===== config.mk =====
export PLATFORM = ihp-sg13g2
export DESIGN_NAME = mp3_ctrl_panel
export DESIGN_NICKNAME = d
export VERILOG_FILES = /design/src/rtl/mp3_ctrl_panel.sv
export SDC_FILE = /design/constraint.sdc
export NUM_CORES = 1
export LEC_CHECK = 0
export BUFFER_PORTS_ARGS = -buffer_cell sg13g2_buf_2
export CAP_MARGIN = 30
export CELL_PAD_IN_SITES_DETAIL_PLACEMENT = 1
export CELL_PAD_IN_SITES_GLOBAL_PLACEMENT = 1
export CORE_UTILIZATION = 54
export DETAILED_ROUTE_END_ITERATION = 10
export GPL_TIMING_DRIVEN = 1
export PLACE_DENSITY_LB_ADDON = 0.25
export SETUP_SLACK_MARGIN = 0.02
export SYNTH_ARGS = -nofsm -noshare
export SYNTH_HDL_FRONTEND = slang
export SYNTH_SLANG_ARGS = --single-unit

===== constraint.sdc =====
create_clock -name clk -period 3.4 [get_ports clk]
set_clock_uncertainty 0.1 [all_clocks]
set_input_delay 0.85 -clock clk [delete_from_list [all_inputs] [get_ports clk]]
set_output_delay 0.85 -clock clk [all_outputs]
set_load 0.02 [all_outputs]

===== src/rtl/mp3_ctrl_panel.sv =====
// Button front end for the VS1003 driver: debounces five push-buttons and turns them into
// a registered {att,att} volume word, a track index, a mute flag and a change pulse.
module mp3_ctrl_panel #(
  parameter int         DEBOUNCE_CYCLES = 2_000_000,
  parameter int         REPEAT_DELAY    = 50_000_000,
  parameter int         REPEAT_RATE     = 10_000_000,
  parameter logic [7:0] VOL_STEP        = 8'h10,
  parameter logic [7:0] VOL_INIT        = 8'h66,
  parameter logic [7:0] VOL_MAX_ATT     = 8'hFE,
  parameter int         NUM_TRACKS      = 3
) (
  input  logic        clk,
  input  logic        init,
  input  logic        btn_louder,
  input  logic        btn_quieter,
  input  logic        btn_next,
  input  logic        btn_prev,
  input  logic        btn_mute,
  output logic [15:0] volume,
  output logic [1:0]  num,
  output logic        muted,
  output logic        upd
);

  localparam int DW   = (DEBOUNCE_CYCLES > 1) ? $clog2(DEBOUNCE_CYCLES) : 1;
  localparam int RMAX = (REPEAT_DELAY > REPEAT_RATE) ? REPEAT_DELAY : REPEAT_RATE;
  localparam int RW   = (RMAX > 1) ? $clog2(RMAX) : 1;

  localparam logic [DW-1:0] DB_LOAD    = DW'(DEBOUNCE_CYCLES - 1);
  localparam logic [RW-1:0] DELAY_LOAD = RW'(REPEAT_DELAY - 1);
  localparam logic [RW-1:0] RATE_LOAD  = RW'(REPEAT_RATE - 1);
  localparam logic [1:0]    LAST_TRACK = 2'(NUM_TRACKS - 1);

  // RP_IDLE: released | RP_HOLD: waiting for first repeat | RP_REPEAT: repeating at rate
  typedef enum logic [1:0] {RP_IDLE, RP_HOLD, RP_REPEAT} rep_state_t;

  // bit order: 0 louder, 1 quieter, 2 next, 3 prev, 4 mute
  logic [4:0]    w_raw;
  logic [4:0]    r_sync1, r_sync2, r_deb, r_deb_d, r_ev;
  logic [DW-1:0] r_dcnt [5];

  rep_state_t    r_rstate [2];
  rep_state_t    w_rstate_nxt [2];
  logic [RW-1:0] r_rcnt [2];
  logic [RW-1:0] w_rcnt_nxt [2];
  logic [1:0]    w_rep;

  logic [7:0]  r_att, w_att_nxt, w_att_dn, w_att_up;
  logic [8:0]  w_att_sum;
  logic        r_muted, w_muted_nxt;
  logic [1:0]  r_num, w_num_nxt, w_num_inc, w_num_dec;
  logic [15:0] r_volume, w_vol_nxt;
  logic        r_upd;
  logic        w_loud, w_quiet;

  assign w_raw = {btn_mute, btn_prev, btn_next, btn_quieter, btn_louder};

  always_ff @(posedge clk) begin
    if (!init) begin
      r_sync1 <= '0;
      r_sync2 <= '0;
      r_deb   <= '0;
      r_deb_d <= '0;
      r_ev    <= '0;
      for (int i = 0; i < 5; i++) r_dcnt[i] <= DB_LOAD;
    end else begin
      r_sync1 <= w_raw;
      r_sync2 <= r_sync1;
      r_deb_d <= r_deb;
      r_ev    <= r_deb & ~r_deb_d;
      for (int i = 0; i < 5; i++) begin
        if (r_sync2[i] == r_deb[i]) begin
          r_dcnt[i] <= DB_LOAD;
        end else if (r_dcnt[i] == '0) begin
          r_deb[i]  <= r_sync2[i];
          r_dcnt[i] <= DB_LOAD;
        end else begin
          r_dcnt[i] <= r_dcnt[i] - DW'(1);
        end
      end
    end
  end

  always_ff @(posedge clk) begin
    if (!init) begin
      for (int i = 0; i < 2; i++) begin
        r_rstate[i] <= RP_IDLE;
        r_rcnt[i]   <= DELAY_LOAD;
      end
    end else begin
      for (int i = 0; i < 2; i++) begin
        r_rstate[i] <= w_rstate_nxt[i];
        r_rcnt[i]   <= w_rcnt_nxt[i];
      end
    end
  end

  always_comb begin
    for (int i = 0; i < 2; i++) begin
      w_rstate_nxt[i] = r_rstate[i];
      w_rcnt_nxt[i]   = r_rcnt[i];
      w_rep[i]        = 1'b0;
      if (!r_deb[i]) begin
        w_rstate_nxt[i] = RP_IDLE;
        w_rcnt_nxt[i]   = DELAY_LOAD;
      end else begin
        case (r_rstate[i])
          RP_IDLE: begin
            if (r_ev[i]) begin
              w_rstate_nxt[i] = RP_HOLD;
              w_rcnt_nxt[i]   = DELAY_LOAD;
            end
          end
          RP_HOLD, RP_REPEAT: begin
            if (r_rcnt[i] == '0) begin
              w_rep[i]        = 1'b1;
              w_rstate_nxt[i] = RP_REPEAT;
              w_rcnt_nxt[i]   = RATE_LOAD;
            end else begin
              w_rcnt_nxt[i] = r_rcnt[i] - RW'(1);
            end
          end
          default: w_rstate_nxt[i] = RP_IDLE;
        endcase
      end
    end
  end

  assign w_loud    = r_ev[0] | w_rep[0];
  assign w_quiet   = r_ev[1] | w_rep[1];
  // widened sum so a step past the top saturates instead of wrapping
  assign w_att_sum = {1'b0, r_att} + {1'b0, VOL_STEP};
  assign w_att_dn  = (r_att < VOL_STEP) ? 8'h00 : r_att - VOL_STEP;
  assign w_att_up  = (w_att_sum > {1'b0, VOL_MAX_ATT}) ? VOL_MAX_ATT : w_att_sum[7:0];
  assign w_num_inc = (r_num == LAST_TRACK) ? 2'd0 : r_num + 2'd1;
  assign w_num_dec = (r_num == 2'd0) ? LAST_TRACK : r_num - 2'd1;

  always_comb begin
    w_att_nxt   = r_att;
    w_muted_nxt = r_muted;
    w_num_nxt   = r_num;
    if (r_ev[4]) begin
      w_muted_nxt = ~r_muted;
    end else if (w_loud ^ w_quiet) begin
      w_muted_nxt = 1'b0;
      w_att_nxt   = w_loud ? w_att_dn : w_att_up;
    end
    if (r_ev[2] ^ r_ev[3]) w_num_nxt = r_ev[2] ? w_num_inc : w_num_dec;
    w_vol_nxt = w_muted_nxt ? {VOL_MAX_ATT, VOL_MAX_ATT} : {w_att_nxt, w_att_nxt};
  end

  always_ff @(posedge clk) begin
    if (!init) begin
      r_att    <= VOL_INIT;
      r_muted  <= 1'b0;
      r_num    <= 2'd0;
      r_volume <= {VOL_INIT, VOL_INIT};
      r_upd    <= 1'b0;
    end else begin
      r_att    <= w_att_nxt;
      r_muted  <= w_muted_nxt;
      r_num    <= w_num_nxt;
      r_volume <= w_vol_nxt;
      r_upd    <= (w_vol_nxt != r_volume) || (w_num_nxt != r_num);
    end
  end

  assign volume = r_volume;
  assign num    = r_num;
  assign muted  = r_muted;
  assign upd    = r_upd;

endmodule


* After elaboration in Yosys (flattened, before gate mapping)
Memories as Yosys holds them, arrays and structs flattened.
Cells that the tools add are included.
W data, S select, Z words.
** Storage, ports and cells
- Input port bits :: 7
- Memories :: 3
- Output and inout bits :: 20
- Register bits :: 53
- Memory bits (writable) :: 161
- Word-level logic and storage cells :: 201
** Memory list
- r_dcnt :: depth 5, bits a word 21, read ports 5, clocked after memory_dff 0, write ports 5, RTL line 40 : logic [DW-1:0] r_dcnt [5];
- r_rcnt :: depth 2, bits a word 26, read ports 2, clocked after memory_dff 0, write ports 2, RTL line 44 : logic [RW-1:0] r_rcnt [2];
- r_rstate :: depth 2, bits a word 2, read ports 2, clocked after memory_dff 0, write ports 2, RTL line 42 : rep_state_t r_rstate [2];
** Cells by class
- Mux-type cells :: 110
- Equal/unequal tests :: 12
- $lt $le $gt $ge :: 2
- Reductions and logical operators :: 18
- Bitwise gates (word level) :: 31
- Add/subtract/negate cells :: 11
** Operators with widths (number)
- $mux W21 :: 15
- $mux W26 :: 8
- $logic_not A21 Y1 :: 5
- $sub A21 B1 Y21 const B :: 5
- $pmux W26 S2 :: 2
- $mux W1 :: 65
- $logic_not A26 Y1 :: 2
- $sub A26 B1 Y26 const B :: 2
- $mux W8 :: 5
- $mux W2 :: 12
- $or A1 B1 Y1 :: 21
- $mux W16 :: 1
- $ne A16 B16 Y1 :: 1
- $reduce_and A2 Y1 :: 5
- $add A8 B5 Y9 const B :: 1
- $gt A9 B8 Y1 const B :: 1
- $lt A8 B5 Y1 const B :: 1
- $pmux W2 S2 :: 2
- $sub A8 B5 Y8 const B :: 1
- $eq A2 B2 Y1 const B :: 3
- $logic_not A2 Y1 :: 3
- $not A1 Y1 :: 6
- $and A5 B5 Y5 :: 1
- $eq A1 B1 Y1 :: 5
- 8 further kinds :: 11

* Logic depth before layout (Yosys ltp)
Gate-level depths: netlist of the first run.
- Depth in word-level cells :: 11
- Gate-level depth with buffers :: 14
- Mapped depth without buffers :: 10

* Worst setup path after synthesis of the first run
Ideal clock, no wire load.
- Path kind :: flip-flop to flip-flop
- Start point :: memory r_dcnt[2][0] in the netlist's numbering
- End point :: memory r_dcnt[2][4] in the netlist's numbering
- Required time :: 3184 ps
- Setup time :: 116 ps
- Setup slack :: 1286 ps
- Cell stages (with the launch flop) :: 14
- Buffers on the path :: 3
- Period minus slack after synthesis :: 2114 ps
- Arrival :: 1898 ps
- Cells stage by stage :: dfrbpq_1 nor4_2 nand4_1 or3_1 buf_4 or4_1 buf_4 nor4_2 nand2b_2 or3_2 nor3_2 nand2b_1 buf_8 or3_2
** RTL lines (RTL line)
- from (decl) :: 40

==> results of run 1 <==
==> cell families (layout without fill, tap and decap cells) <==
kind of cell / after synthesis / count (layout) / synth area share, %
AND/OR/NAND/NOR: 528 / 528 / 26.6
flip-flops: 206 / 206 / 54.3
AO/OA/AOI/OAI: 196 / 196 / 10.4
buffers and inverters: 123 / 134 / 5.10
XOR/XNOR: 39 / 39 / 3.05
multiplexers: 5 / 5 / 0.498
other: 1 / 206 / 0.0391
==> per-layer routing <==
layer	GRT usage, %	vias to the layer above
Metal1	-	4131
Metal5	0	-
Metal2	22.4	3425
Metal4	0.0271	0
Metal3	12.1	75
==> layout make-up <==
class                      count  area (µm²)
sequential                   206       10100
clock buffer                  33        1390
inverter                      43         236
multi-input combinational    768        7530
tie                          206        1500
clock inverter                 1        7.26
fill                        2157       12300
timing repair buffer          57         461
==> where the power goes <==
group / internal, mW / total [mW] / switching, mW
Combinational: 0.00769 / 0.0501 / 0.0423
Clock: 1.30 / 1.99 / 0.688
Sequential: 3.10 / 3.11 / 0.00287
Total: 4.41 / 5.14 / 0.733
==> synthesized netlist by cell type (all sizes together) <==
cell type,count,area share [%]
xnor2,18,1.4
nor4,22,1.9
dfrbpq,206,54
nand2,109,4.3
nor2b,30,1.5
o21ai,96,4.7
a21o,12,0.82
xor2,21,1.6
or2,27,1.3
or4,15,1.2
or3,20,1.4
nor2,105,4.2
mux2,5,0.50
nor3,32,1.7
nand3b,30,2.1
buf,80,3.8
a22oi,11,0.64
and3,4,0.27
a221oi,15,1.2
nand2b,41,2.1
inv,43,1.3
nand3,42,2.1
nand4,19,1.1
a21oi,62,3.0
tiehi,1,0.039
and4,2,0.16
and2,30,1.5
==> worst max path at each step <==
stage | endpoint | slack, ns | start | cells after the start
after floorplan | r_dcnt[2][4] | 1.29 | r_dcnt[2][0] | 13
after global placement | upd | 0.98 | r_rcnt[0][19] | 10
after detailed placement | r_dcnt[0][4] | 0.92 | r_dcnt[0][0] | 11
after CTS | r_dcnt[0][4] | 0.88 | r_dcnt[0][0] | 11
after global routing | upd | 0.65 | r_rcnt[0][23] | 10
final | upd | 0.90 | r_rcnt[0][23] | 10
==> flip-flops by register name, indices dropped and copies added, names as in the netlist, 8 cells and up <==
name / count
r_rcnt: 52
volume: 8
r_dcnt: 105
r_att: 8
==> through the flow <==
stage	setup WS [ns]	total power, mW	std cells
5_1_grt	0.655	5.26	1314
4_1_cts	0.879	5.16	1314
3_3_place_gp	0.976	3.18	1280
2_1_floorplan	1.29	3.17	1303
6_report	0.895	5.14	1314
3_5_place_dp	0.916	3.18	1280
==> metrics.cfg, run 1 <==
[status]
status = finished, final reports clean

[timing]
final-hold-violation-count = 0
fin_tns_setup_ns = 0
slew_headroom_pct = 82.3
tightestPinTransition_ns = 0.445
whs_ns = 0.129
finalCriticalPeriod_ns = 2.50
drv_fanout = 0
fin_crit_sh_pct = 73.7
final-setup-viol-count = 0
final_max_slew_viol_count = 0
rsz0062_at_grt = false
fmax_ghz = 0.399

[setup_path]
reg2reg_depth = 10
r2r-start = r_rcnt[0][23]
crit_type = reg2reg
required_ns = 3.47
path_buf_inv = 1
critical-path-max-stage-delay_ns = 0.45
cp_max_fo = 8
timing.rr.end = upd
regToRegSetupSlack_ns = 0.90
critPathSlowestCell = nand4_1
critPathLaunchType = flip-flop
crit_family = simple AND/OR/NAND/NOR gates
crit_arrival_ns = 2.58
end_kind = flip-flop
path_cells = or4_1 -> nor4_1 -> nand4_1 -> a221oi_1 -> nor2_1 -> a21oi_1 -> buf_1 -> o21ai_1 -> or4_1 -> nand4_1

[yosys]
yosysWarnings = 1
synthDistinctLibCells = 39
synth_area_mm2 = 0.0186
synthCells = 1098
syn_area_per_cell_um2 = 16.9
ys_seq_area_share_pct = 54.3
ys_ff_latch = 206

[power_and_ir_drop]
power.density_mw_per_mm2 = 242
leakage_nw = 746
ir_worst_vdd_uv = 2780

[worst_hold_path]
hold_end = r_ev[3]
hp-start = r_deb_d[3]
hold_depth = 1
hp-class = reg2reg

[clock_network]
cts_made_buffers = 31
cts_root_buf = buf_8
postCtsSetupBuffers = 0
cts_hold_buf = 0
insertion_delay_ns = 0.30
cts-resized-gates = 0
cts_sinks = 206
clk_path_buf_depth = 3
htree_levels = 2
cts_tree = built
clkSlewWorstSetupHoldPaths_ns = 0.03

[routing]
top_layer = Metal4
vias_per_cell = 5.81
vias = 7631
dr_wl_metal3_um = 11900
route.metal4.wl_um = 324
drc = 0
drt-pass1-iter-count = 4
wirelength_metal2_um = 17800
wirelength_um = 30000
wire_per_inst_um = 22.8
drtAntennaViolNets = 0
drt_iter0_markers = 387

[layout]
antenna_cells = 0
fin_util_pct = 63.3
syn_to_final_growth_pct = 14.2
drive_gt1_share_pct = 7.00
layout_common_cells = dfrbpq_1 (206), tiehi (206), nand2_1 (108)
final_cell_area_mm2 = 0.0212
final_nets = 1320

[grt]
grt_max_degree = 9
overflow = 0
antenna_found_initial = 0
grt_first_pass_wirelength_um = 50100
first_global_vias = 8192
gr-usage-all-layers_pct = 8.38

[placed_design]
port_buffers = 26
globalplace.congestion = 0.461
place_hpwl_um = 21900
postPlaceCellArea_mm2 = 0.0198

[floorplanning]
n_tap_cell = 0
initial_core_util_pct = 55.4
die_area_mm2 = 0.0486
fp.dieW_um = 220
fp.coreArea_mm2 = 0.0335
row_count = 48
ioPinCount = 27
die_h_um = 220

[flow_run]
drv_cap = 0

Note: power is estimated with default switching activity, not from simulation.
==> run 2: changes to the inputs <==
--- a/config.mk
+++ b/config.mk
@@ -9,7 +9,7 @@
 export CAP_MARGIN = 30
 export CELL_PAD_IN_SITES_DETAIL_PLACEMENT = 1
 export CELL_PAD_IN_SITES_GLOBAL_PLACEMENT = 1
-export CORE_UTILIZATION = 54
+export CORE_UTILIZATION = 45
 export DETAILED_ROUTE_END_ITERATION = 10
 export GPL_TIMING_DRIVEN = 1
 export PLACE_DENSITY_LB_ADDON = 0.25
==> constraint.sdc (replaced) <==
create_clock -name clk -period 2.3 [get_ports clk]
set_clock_uncertainty 0.1 [all_clocks]
set_input_delay 0.575 -clock clk [delete_from_list [all_inputs] [get_ports clk]]
set_output_delay 0.575 -clock clk [all_outputs]
set_load 0.02 [all_outputs]
==> run 2 against run 1 <==
  * Sequential power grew 48%
  * Clock power grew 48%
  * Highest routed layer unchanged
  * Sequential cell count is the same
  * Register-to-register slack lost 0.77 ns
  * Via count grew 0.60%
  * Setup slack lost 0.77 ns
  * Final cell count grew 4.0%
  * Largest power group unchanged
  * Critical endpoint unchanged
  * Final area grew 2.2%
  * Maximum frequency grew 15%
  * Sequential share of layout area shrank 1.0 points
  * Count of clock-buffer cells in the layout is the same
==> metrics.cfg, run 2 (synthesis gave the netlist of run 1 again) <==
[layout]
antenna_cells = 0  ; unchanged
fin_util_pct = 53.4  ; -9.8 points
reg_top3 = r_dcnt (105), r_rcnt (52)
stdcell_count = 1367  ; +4.0%
largest_register = r_dcnt
final_nets = 1373  ; +4.0%
syn_to_final_growth_pct = 16.7
largest_reg_flops = 105  ; unchanged
layout_commonest_cell = tiehi
drive_gt1_share_pct = 8.27  ; +1.3 points
layout_common_cells = tiehi (206), dfrbpq_1 (205), nand2_1 (108)
final_cell_area_mm2 = 0.0217  ; +2.2%

[floorplanning]
die_area_mm2 = 0.0567  ; +17%
fp.coreArea_mm2 = 0.0406  ; +21%
initial_core_util_pct = 45.8  ; -9.6 points
fp.dieW_um = 238  ; +8.0%
n_tap_cell = 0  ; unchanged
ioPinCount = 27  ; unchanged
row_count = 53  ; +10%
die_h_um = 238  ; +8.0%

[worst_hold_path]
hold_depth = 1  ; unchanged
hp-class = reg2reg

[routing]
dr_wl_metal3_um = 11900  ; +0.74%
wirelength_metal2_um = 17300  ; -2.6%
wire_per_inst_um = 21.5  ; -5.7%
drt-pass1-iter-count = 4  ; unchanged
vias = 7677  ; +0.60%
drtAntennaViolNets = 0  ; unchanged
drc = 0  ; unchanged
vias_per_cell = 5.62  ; -3.3%
route.metal4.wl_um = 126  ; -61%
wirelength_um = 29400  ; -1.9%
drt_iter0_markers = 286  ; -26%

[flow_run]
drv_cap = 0  ; unchanged

[clock_network]
insertion_delay_ns = 0.30  ; about the same
htree_levels = 2  ; unchanged
cts_root_buf = buf_8
clkSlewWorstSetupHoldPaths_ns = 0.03  ; about the same
clk_path_buf_depth = 3  ; unchanged
cts_made_buffers = 31  ; unchanged
cts_tree = built
cts_sinks = 206  ; unchanged

[grt]
first_global_vias = 8071  ; -1.5%
overflow = 0  ; unchanged
antenna_found_initial = 0  ; unchanged
grt_first_pass_wirelength_um = 48700  ; -2.9%
gr-usage-all-layers_pct = 6.76  ; -1.6 points
grt_max_degree = 9  ; unchanged

[timing]
final_max_slew_viol_count = 0  ; unchanged
fin_tns_setup_ns = 0  ; unchanged
tightestPinTransition_ns = 0.448  ; +0.00315 ns
fmax_ghz = 0.461  ; +15%
whs_ns = 0.129  ; +0.0000470 ns
slew_headroom_pct = 82.1  ; -0.13 points
fin_ws_ns = 0.130  ; -0.765 ns
final-hold-violation-count = 0  ; unchanged
drv_fanout = 0  ; unchanged
finalCriticalPeriod_ns = 2.17  ; -0.335 ns
final-setup-viol-count = 0  ; unchanged
fin_crit_sh_pct = 94.3  ; +21 points

[setup_path]
required_ns = 2.37  ; -1.10 ns
cp_max_fo = 4  ; -4
reg2reg_depth = 11  ; +1
end_kind = flip-flop
crit_arrival_ns = 2.24  ; -0.34 ns
critPathLaunchType = flip-flop
crit_type = reg2reg

[power_and_ir_drop]
leakage_nw = 1160  ; +55%
total_power_mw = 7.60  ; +48%
power.density_mw_per_mm2 = 351  ; +45%
ir_worst_vdd_uv = 4980  ; +79%

[placed_design]
place_hpwl_um = 21500  ; -1.8%
globalplace.congestion = 0.451  ; -2.2%
postPlaceCellArea_mm2 = 0.0200  ; +0.97%
dp.cells = 1306  ; +2.0%
place_ws_ns = 0.0985  ; -0.818 ns
port_buffers = 26  ; unchanged

[status]
status = finished, final reports clean

## run 2: cell count changes in the layout (fill, tap and decap cells not counted), moves of 2 or more
cell,change
nor2b_2,+3
buf_2,+8
buf_1,+43
nand2b_2,+3
nor2b_1,-3
a21oi_1,-2
nand2b_1,-3
a21oi_2,+2
## run 2: where the power goes
group,switching (mW),internal (mW),total (mW)
logic,0.0612,0.0133,0.0747
clock network,1.02,1.92,2.94
registers,0.00413,4.59,4.59
## run 2: cell type report
cell class	instances	area (µm²)
fill	2691	18900
sequential	206	10100
multi-input combinational	768	7580
tie	206	1500
clock buffer	33	1390
timing repair buffer	110	884
inverter	43	236
clock inverter	1	7.26
## run 2: worst max-delay path, cell delays in order, from the launching register on
cell and delay (ns):
dfrbpq_1 0.19, or4_1 0.24, or4_1 0.27, or3_1 0.23, a221oi_1 0.18, buf_1 0.12, a21o_1 0.11, mux2_2 0.14
or2_1 0.08, nand4_1 0.12, o21ai_1 0.12, nand4_1 0.12
## run 2: what timing repair did
item,CTS,global route
setup buffers,0,27
hold buffers,0,0
resized for setup,0,16
setup endpoints to repair,0,48
## run 2: worst paths after layout
path,end,from,slack (ns)
worst min register to register,r_ev[1],r_deb_d[1],0.13
worst max-delay path,upd,r_rcnt[0][28],0.13
worst max register to register,upd,r_rcnt[0][28],0.13
worst min-delay path,r_ev[1],r_deb_d[1],0.13
## run 2: routing by layer
layer   up-vias  global-route usage, %  part of all wire [%]
Metal5        -                      0                     0
Metal4        0                      0                  0.43
Metal3       34                   10.2                    41
Metal2     3409                   17.7                    59
Metal1     4234                      -                     -
==> run 3: changes to the inputs <==
--- a/config.mk
+++ b/config.mk
@@ -5,11 +5,13 @@
 export SDC_FILE = /design/constraint.sdc
 export NUM_CORES = 1
 export LEC_CHECK = 0
+export ABC_AREA = 1
 export BUFFER_PORTS_ARGS = -buffer_cell sg13g2_buf_2
 export CAP_MARGIN = 30
 export CELL_PAD_IN_SITES_DETAIL_PLACEMENT = 1
 export CELL_PAD_IN_SITES_GLOBAL_PLACEMENT = 1
 export CORE_UTILIZATION = 45
+export CTS_CLUSTER_SIZE = 5
 export DETAILED_ROUTE_END_ITERATION = 10
 export GPL_TIMING_DRIVEN = 1
 export PLACE_DENSITY_LB_ADDON = 0.25
==> run 3 against run 2 <==
  * The flow now finishes with violations (setup timing)
  * Sequential cell count unchanged
  * Synthesized cell count decreased by 1.2%
  * Total power increased by 23%
  * First-iteration DRC count increased by 28%
  * Area after synthesis decreased by 3.6%
  * Critical path depth increased by 21
  * Die area decreased by 3.1%
  * Global-route usage increased by 0.26 points
  * Highest routed layer unchanged
  * Largest power group is now the clock network
  * Final area increased by 12%
  * Final cell count increased by 18%
  * Sequential share of layout area decreased by 5.0 points
==> metrics.cfg, run 3 <==
[grt]
overflow = 0  ; unchanged
use_metal3_pct = 10.1  ; -0.062 points
grt_max_degree = 9  ; unchanged
metal4_usage_pct = 0  ; unchanged
first_global_vias = 7927  ; -1.8%
grt_first_pass_wirelength_um = 47600  ; -2.2%
busiest_layer = Metal2
gr-usage-all-layers_pct = 7.02  ; +0.26 points
grt.metal2_usage_pct = 18.9  ; +1.2 points
antenna_found_initial = 0  ; unchanged

[routing]
drt-pass1-iter-count = 4  ; unchanged
drt_iter0_markers = 367  ; +28%
wire_per_inst_um = 21.7  ; +1.1%
vias_per_cell = 5.19  ; -7.7%
vias = 8381  ; +9.2%
drc = 0  ; unchanged
wirelength_um = 35100  ; +20%
drtAntennaViolNets = 0  ; unchanged

[timing]
final-setup-viol-count = 90  ; +90
whs_ns = 0.130  ; +0.000875 ns
slew_headroom_pct = 87.4  ; +5.2 points
fin_tns_setup_ns = -8.77  ; -8.77 ns
tightestPinTransition_ns = 0.317  ; -0.132 ns
fin_crit_sh_pct = 111  ; +17 points
rsz0062_at_grt = true
fmax_ghz = 0.392  ; -15%
final_max_slew_viol_count = 0  ; unchanged
finalCriticalPeriod_ns = 2.55  ; +0.381 ns
fin_ws_ns = -0.251  ; -0.381 ns
drv_fanout = 0  ; unchanged
final-hold-violation-count = 0  ; unchanged

[floorplanning]
row_count = 52  ; -1.9%
fp.coreArea_mm2 = 0.0392  ; -3.5%
die_area_mm2 = 0.0550  ; -3.1%
ioPinCount = 27  ; unchanged
fp.dieW_um = 235  ; -1.5%
n_tap_cell = 0  ; unchanged
die_h_um = 235  ; -1.5%
initial_core_util_pct = 45.8  ; about the same

[layout]
layout_commonest_cell = buf_1
antenna_cells = 0  ; unchanged
final_cell_area_mm2 = 0.0244  ; +12%
layout_common_cells = buf_1 (240), tiehi (206), dfrbpq_1 (194)
stdcell_count = 1616  ; +18%
final_nets = 1617  ; +18%
largest_register = r_dcnt
reg_top3 = r_dcnt (105), r_rcnt (52)
syn_to_final_growth_pct = 36.1
drive_gt1_share_pct = 22.3  ; +14 points
fin_util_pct = 62.2  ; +8.8 points
largest_reg_flops = 105  ; unchanged

[clock_network]
cts_root_buf = buf_8
insertion_delay_ns = 0.31  ; about the same
clk_path_buf_depth = 3  ; unchanged
cts_tree = built
cts_hold_buf = 0  ; unchanged
clkSlewWorstSetupHoldPaths_ns = 0.02  ; about the same
cts_made_buffers = 51  ; +65%
cts_sinks = 206  ; unchanged
htree_levels = 3  ; +1

[status]
violations = setup timing
status = finished with violations

[setup_path]
timing.rr.end = r_dcnt[4][10]
regToRegSetupSlack_ns = -0.25  ; -0.38 ns
crit_arrival_ns = 2.65  ; +0.41 ns
crit_family = buffers and inverters
critical-path-max-stage-delay_ns = 0.19  ; -0.08 ns
required_ns = 2.39  ; +0.02 ns
crit_type = reg2reg
reg2reg_depth = 32  ; +21
end_kind = flip-flop
crit_top_cell = buf_1
critPathLaunchType = flip-flop
path_buf_inv = 21  ; +20
r2r-start = r_dcnt[4][1]
cp_max_fo = 4  ; unchanged
critPathSlowestCell = dfrbpq_2

[worst_hold_path]
hold_depth = 1  ; unchanged
hold_end = r_ev[0]
hp-start = r_deb_d[0]
hp-class = reg2reg

[yosys]
synth_area_mm2 = 0.0179  ; -3.6%
yosys-top-cells-count = dfrbpq_1 (206), nand2_1 (142), a21oi_1 (118)
yosys.area_share.simple_pct = 23.9  ; -2.8 points
synth_compound_area_share_pct = 11.3  ; +0.91 points
yosysTopAreaCellShare_pct = 56.3  ; +2.0 points
synthDistinctLibCells = 33  ; -15%
ys_ff_latch = 206  ; unchanged
yosysWarnings = 1  ; unchanged
synthCells = 1085  ; -1.2%
ys_seq_area_share_pct = 56.3  ; +2.0 points
synthMostInstantiatedCell = dfrbpq_1
yosys.area.top_type = dfrbpq_1
syn_area_per_cell_um2 = 16.5  ; -2.4%
synth-xor-area-share_pct = 1.62  ; -1.4 points
synthTopCellsByArea = dfrbpq_1 (56%), a21oi_1 (6.0%), nand2_1 (5.8%)
synth_comb_area_leader = simple AND/OR/NAND/NOR gates
muxShareOfSynthArea_pct = 0  ; -0.50 points
synthFlopType = dfrbpq_1

[power_and_ir_drop]
swShare_pct = 15.1  ; +0.82 points
p_clk_share_pct = 49.8  ; +11 points
switchingPower_mw = 1.41  ; +30%
total_power_mw = 9.36  ; +23%
power_frac_comb_pct = 1.1  ; about the same
ir_worst_vdd_uv = 13100  ; +160%
power_frac_seq_pct = 49.1  ; -11 points
leakage_nw = 906  ; -22%
internal_power_mw = 7.95  ; +22%
power.density_mw_per_mm2 = 384  ; +9.5%

[placed_design]
place_ws_ns = -0.0423  ; -0.141 ns
dp.cells = 1350  ; +3.4%
place_hpwl_um = 20200  ; -6.3%
port_buffers = 26  ; unchanged
globalplace.congestion = 0.451  ; about the same
postPlaceCellArea_mm2 = 0.0198  ; -1.0%

[flow_run]
drv_cap = 0  ; unchanged

[run 3: cell count changes in the layout (fill, tap and decap cells not counted), moves of 22 or more]
| cell | previous run | this run |
|---|---|---|
| a21oi_2 | 2 | 47 |
| and2_1 | 30 | 2 |
| buf_1 | 74 | 240 |
| inv_1 | 42 | 96 |
| inv_2 | 2 | 35 |
| nand2_1 | 108 | 134 |
| nand2b_2 | 6 | 29 |
| nand3_1 | 42 | 69 |
| nand3b_1 | 30 | 7 |
| nor2_1 | 99 | 59 |
| nor2_2 | 6 | 87 |
| or2_1 | 25 | 3 |
[run 3: cell type report]
cell class | count | area [µm²]
clock buffers | 58 | 2410
clock inverters | 1 | 5.44
tie cells | 206 | 1500
repair buffers | 303 | 2610
fillers | 2579 | 14800
inverters | 135 | 833
flip-flops and latches | 206 | 10100
multi-input cells | 707 | 6900
[run 3: how the worst max path moves through the flow]
stage	start	to	slack [ns]	cells after the start
after CTS	r_rcnt[0][0]	upd	-0.002	19
after floorplan	r_dcnt[0][1]	r_dcnt[0][6]	0.16	31
after global placement	r_rcnt[0][26]	upd	0.06	17
after global routing	r_dcnt[4][0]	r_dcnt[4][10]	-0.49	32
after detailed placement	r_rcnt[0][0]	upd	-0.04	18
final	r_dcnt[4][1]	r_dcnt[4][10]	-0.25	32
[run 3: power by group through the flow]
stage / sequential, mW / combinational (mW) / clock (mW)
floorplan: 4.63 / 0.0577 / 0
global placement: 4.63 / 0.0702 / 0
detailed placement: 4.63 / 0.0707 / 0
CTS: 4.60 / 0.0733 / 4.69
global route: 4.60 / 0.118 / 4.87
finish: 4.60 / 0.103 / 4.66
[run 3: kinds of logic (layout without fill, tap and decap cells)]
| group | after synthesis | after routing |
|---|---|---|
| flops | 206 | 206 |
| xor+xnor | 20 | 20 |
| buf+inv | 171 | 497 |
| compound gates | 216 | 216 |
| simple gates | 471 | 471 |
| other cells | 1 | 206 |
[run 3: metal layers]
| metal | vias up | wire [µm] |
|---|---|---|
| Metal5 | - | 0 |
| Metal1 | 4528 | - |
| Metal3 | 101 | 12700 |
| Metal4 | 0 | 434 |
| Metal2 | 3752 | 22000 |
[run 3: timing repair]
| item | CTS | global route |
|---|---|---|
| resized for setup | 18 | 104 |
| gates cloned | 0 | 0 |
| endpoints found under the setup margin | 71 | 120 |
| endpoints found under the hold margin | 0 | 0 |
| pin swaps | 5 | 66 |
| setup buffers | 17 | 197 |
[run 3: worst reg2reg max path, delay by kind of cell, from the launching register on]
kind	cells	stage delay [ns]
buf+inv	21	1.37
flops	1	0.19
simple gates	11	0.78
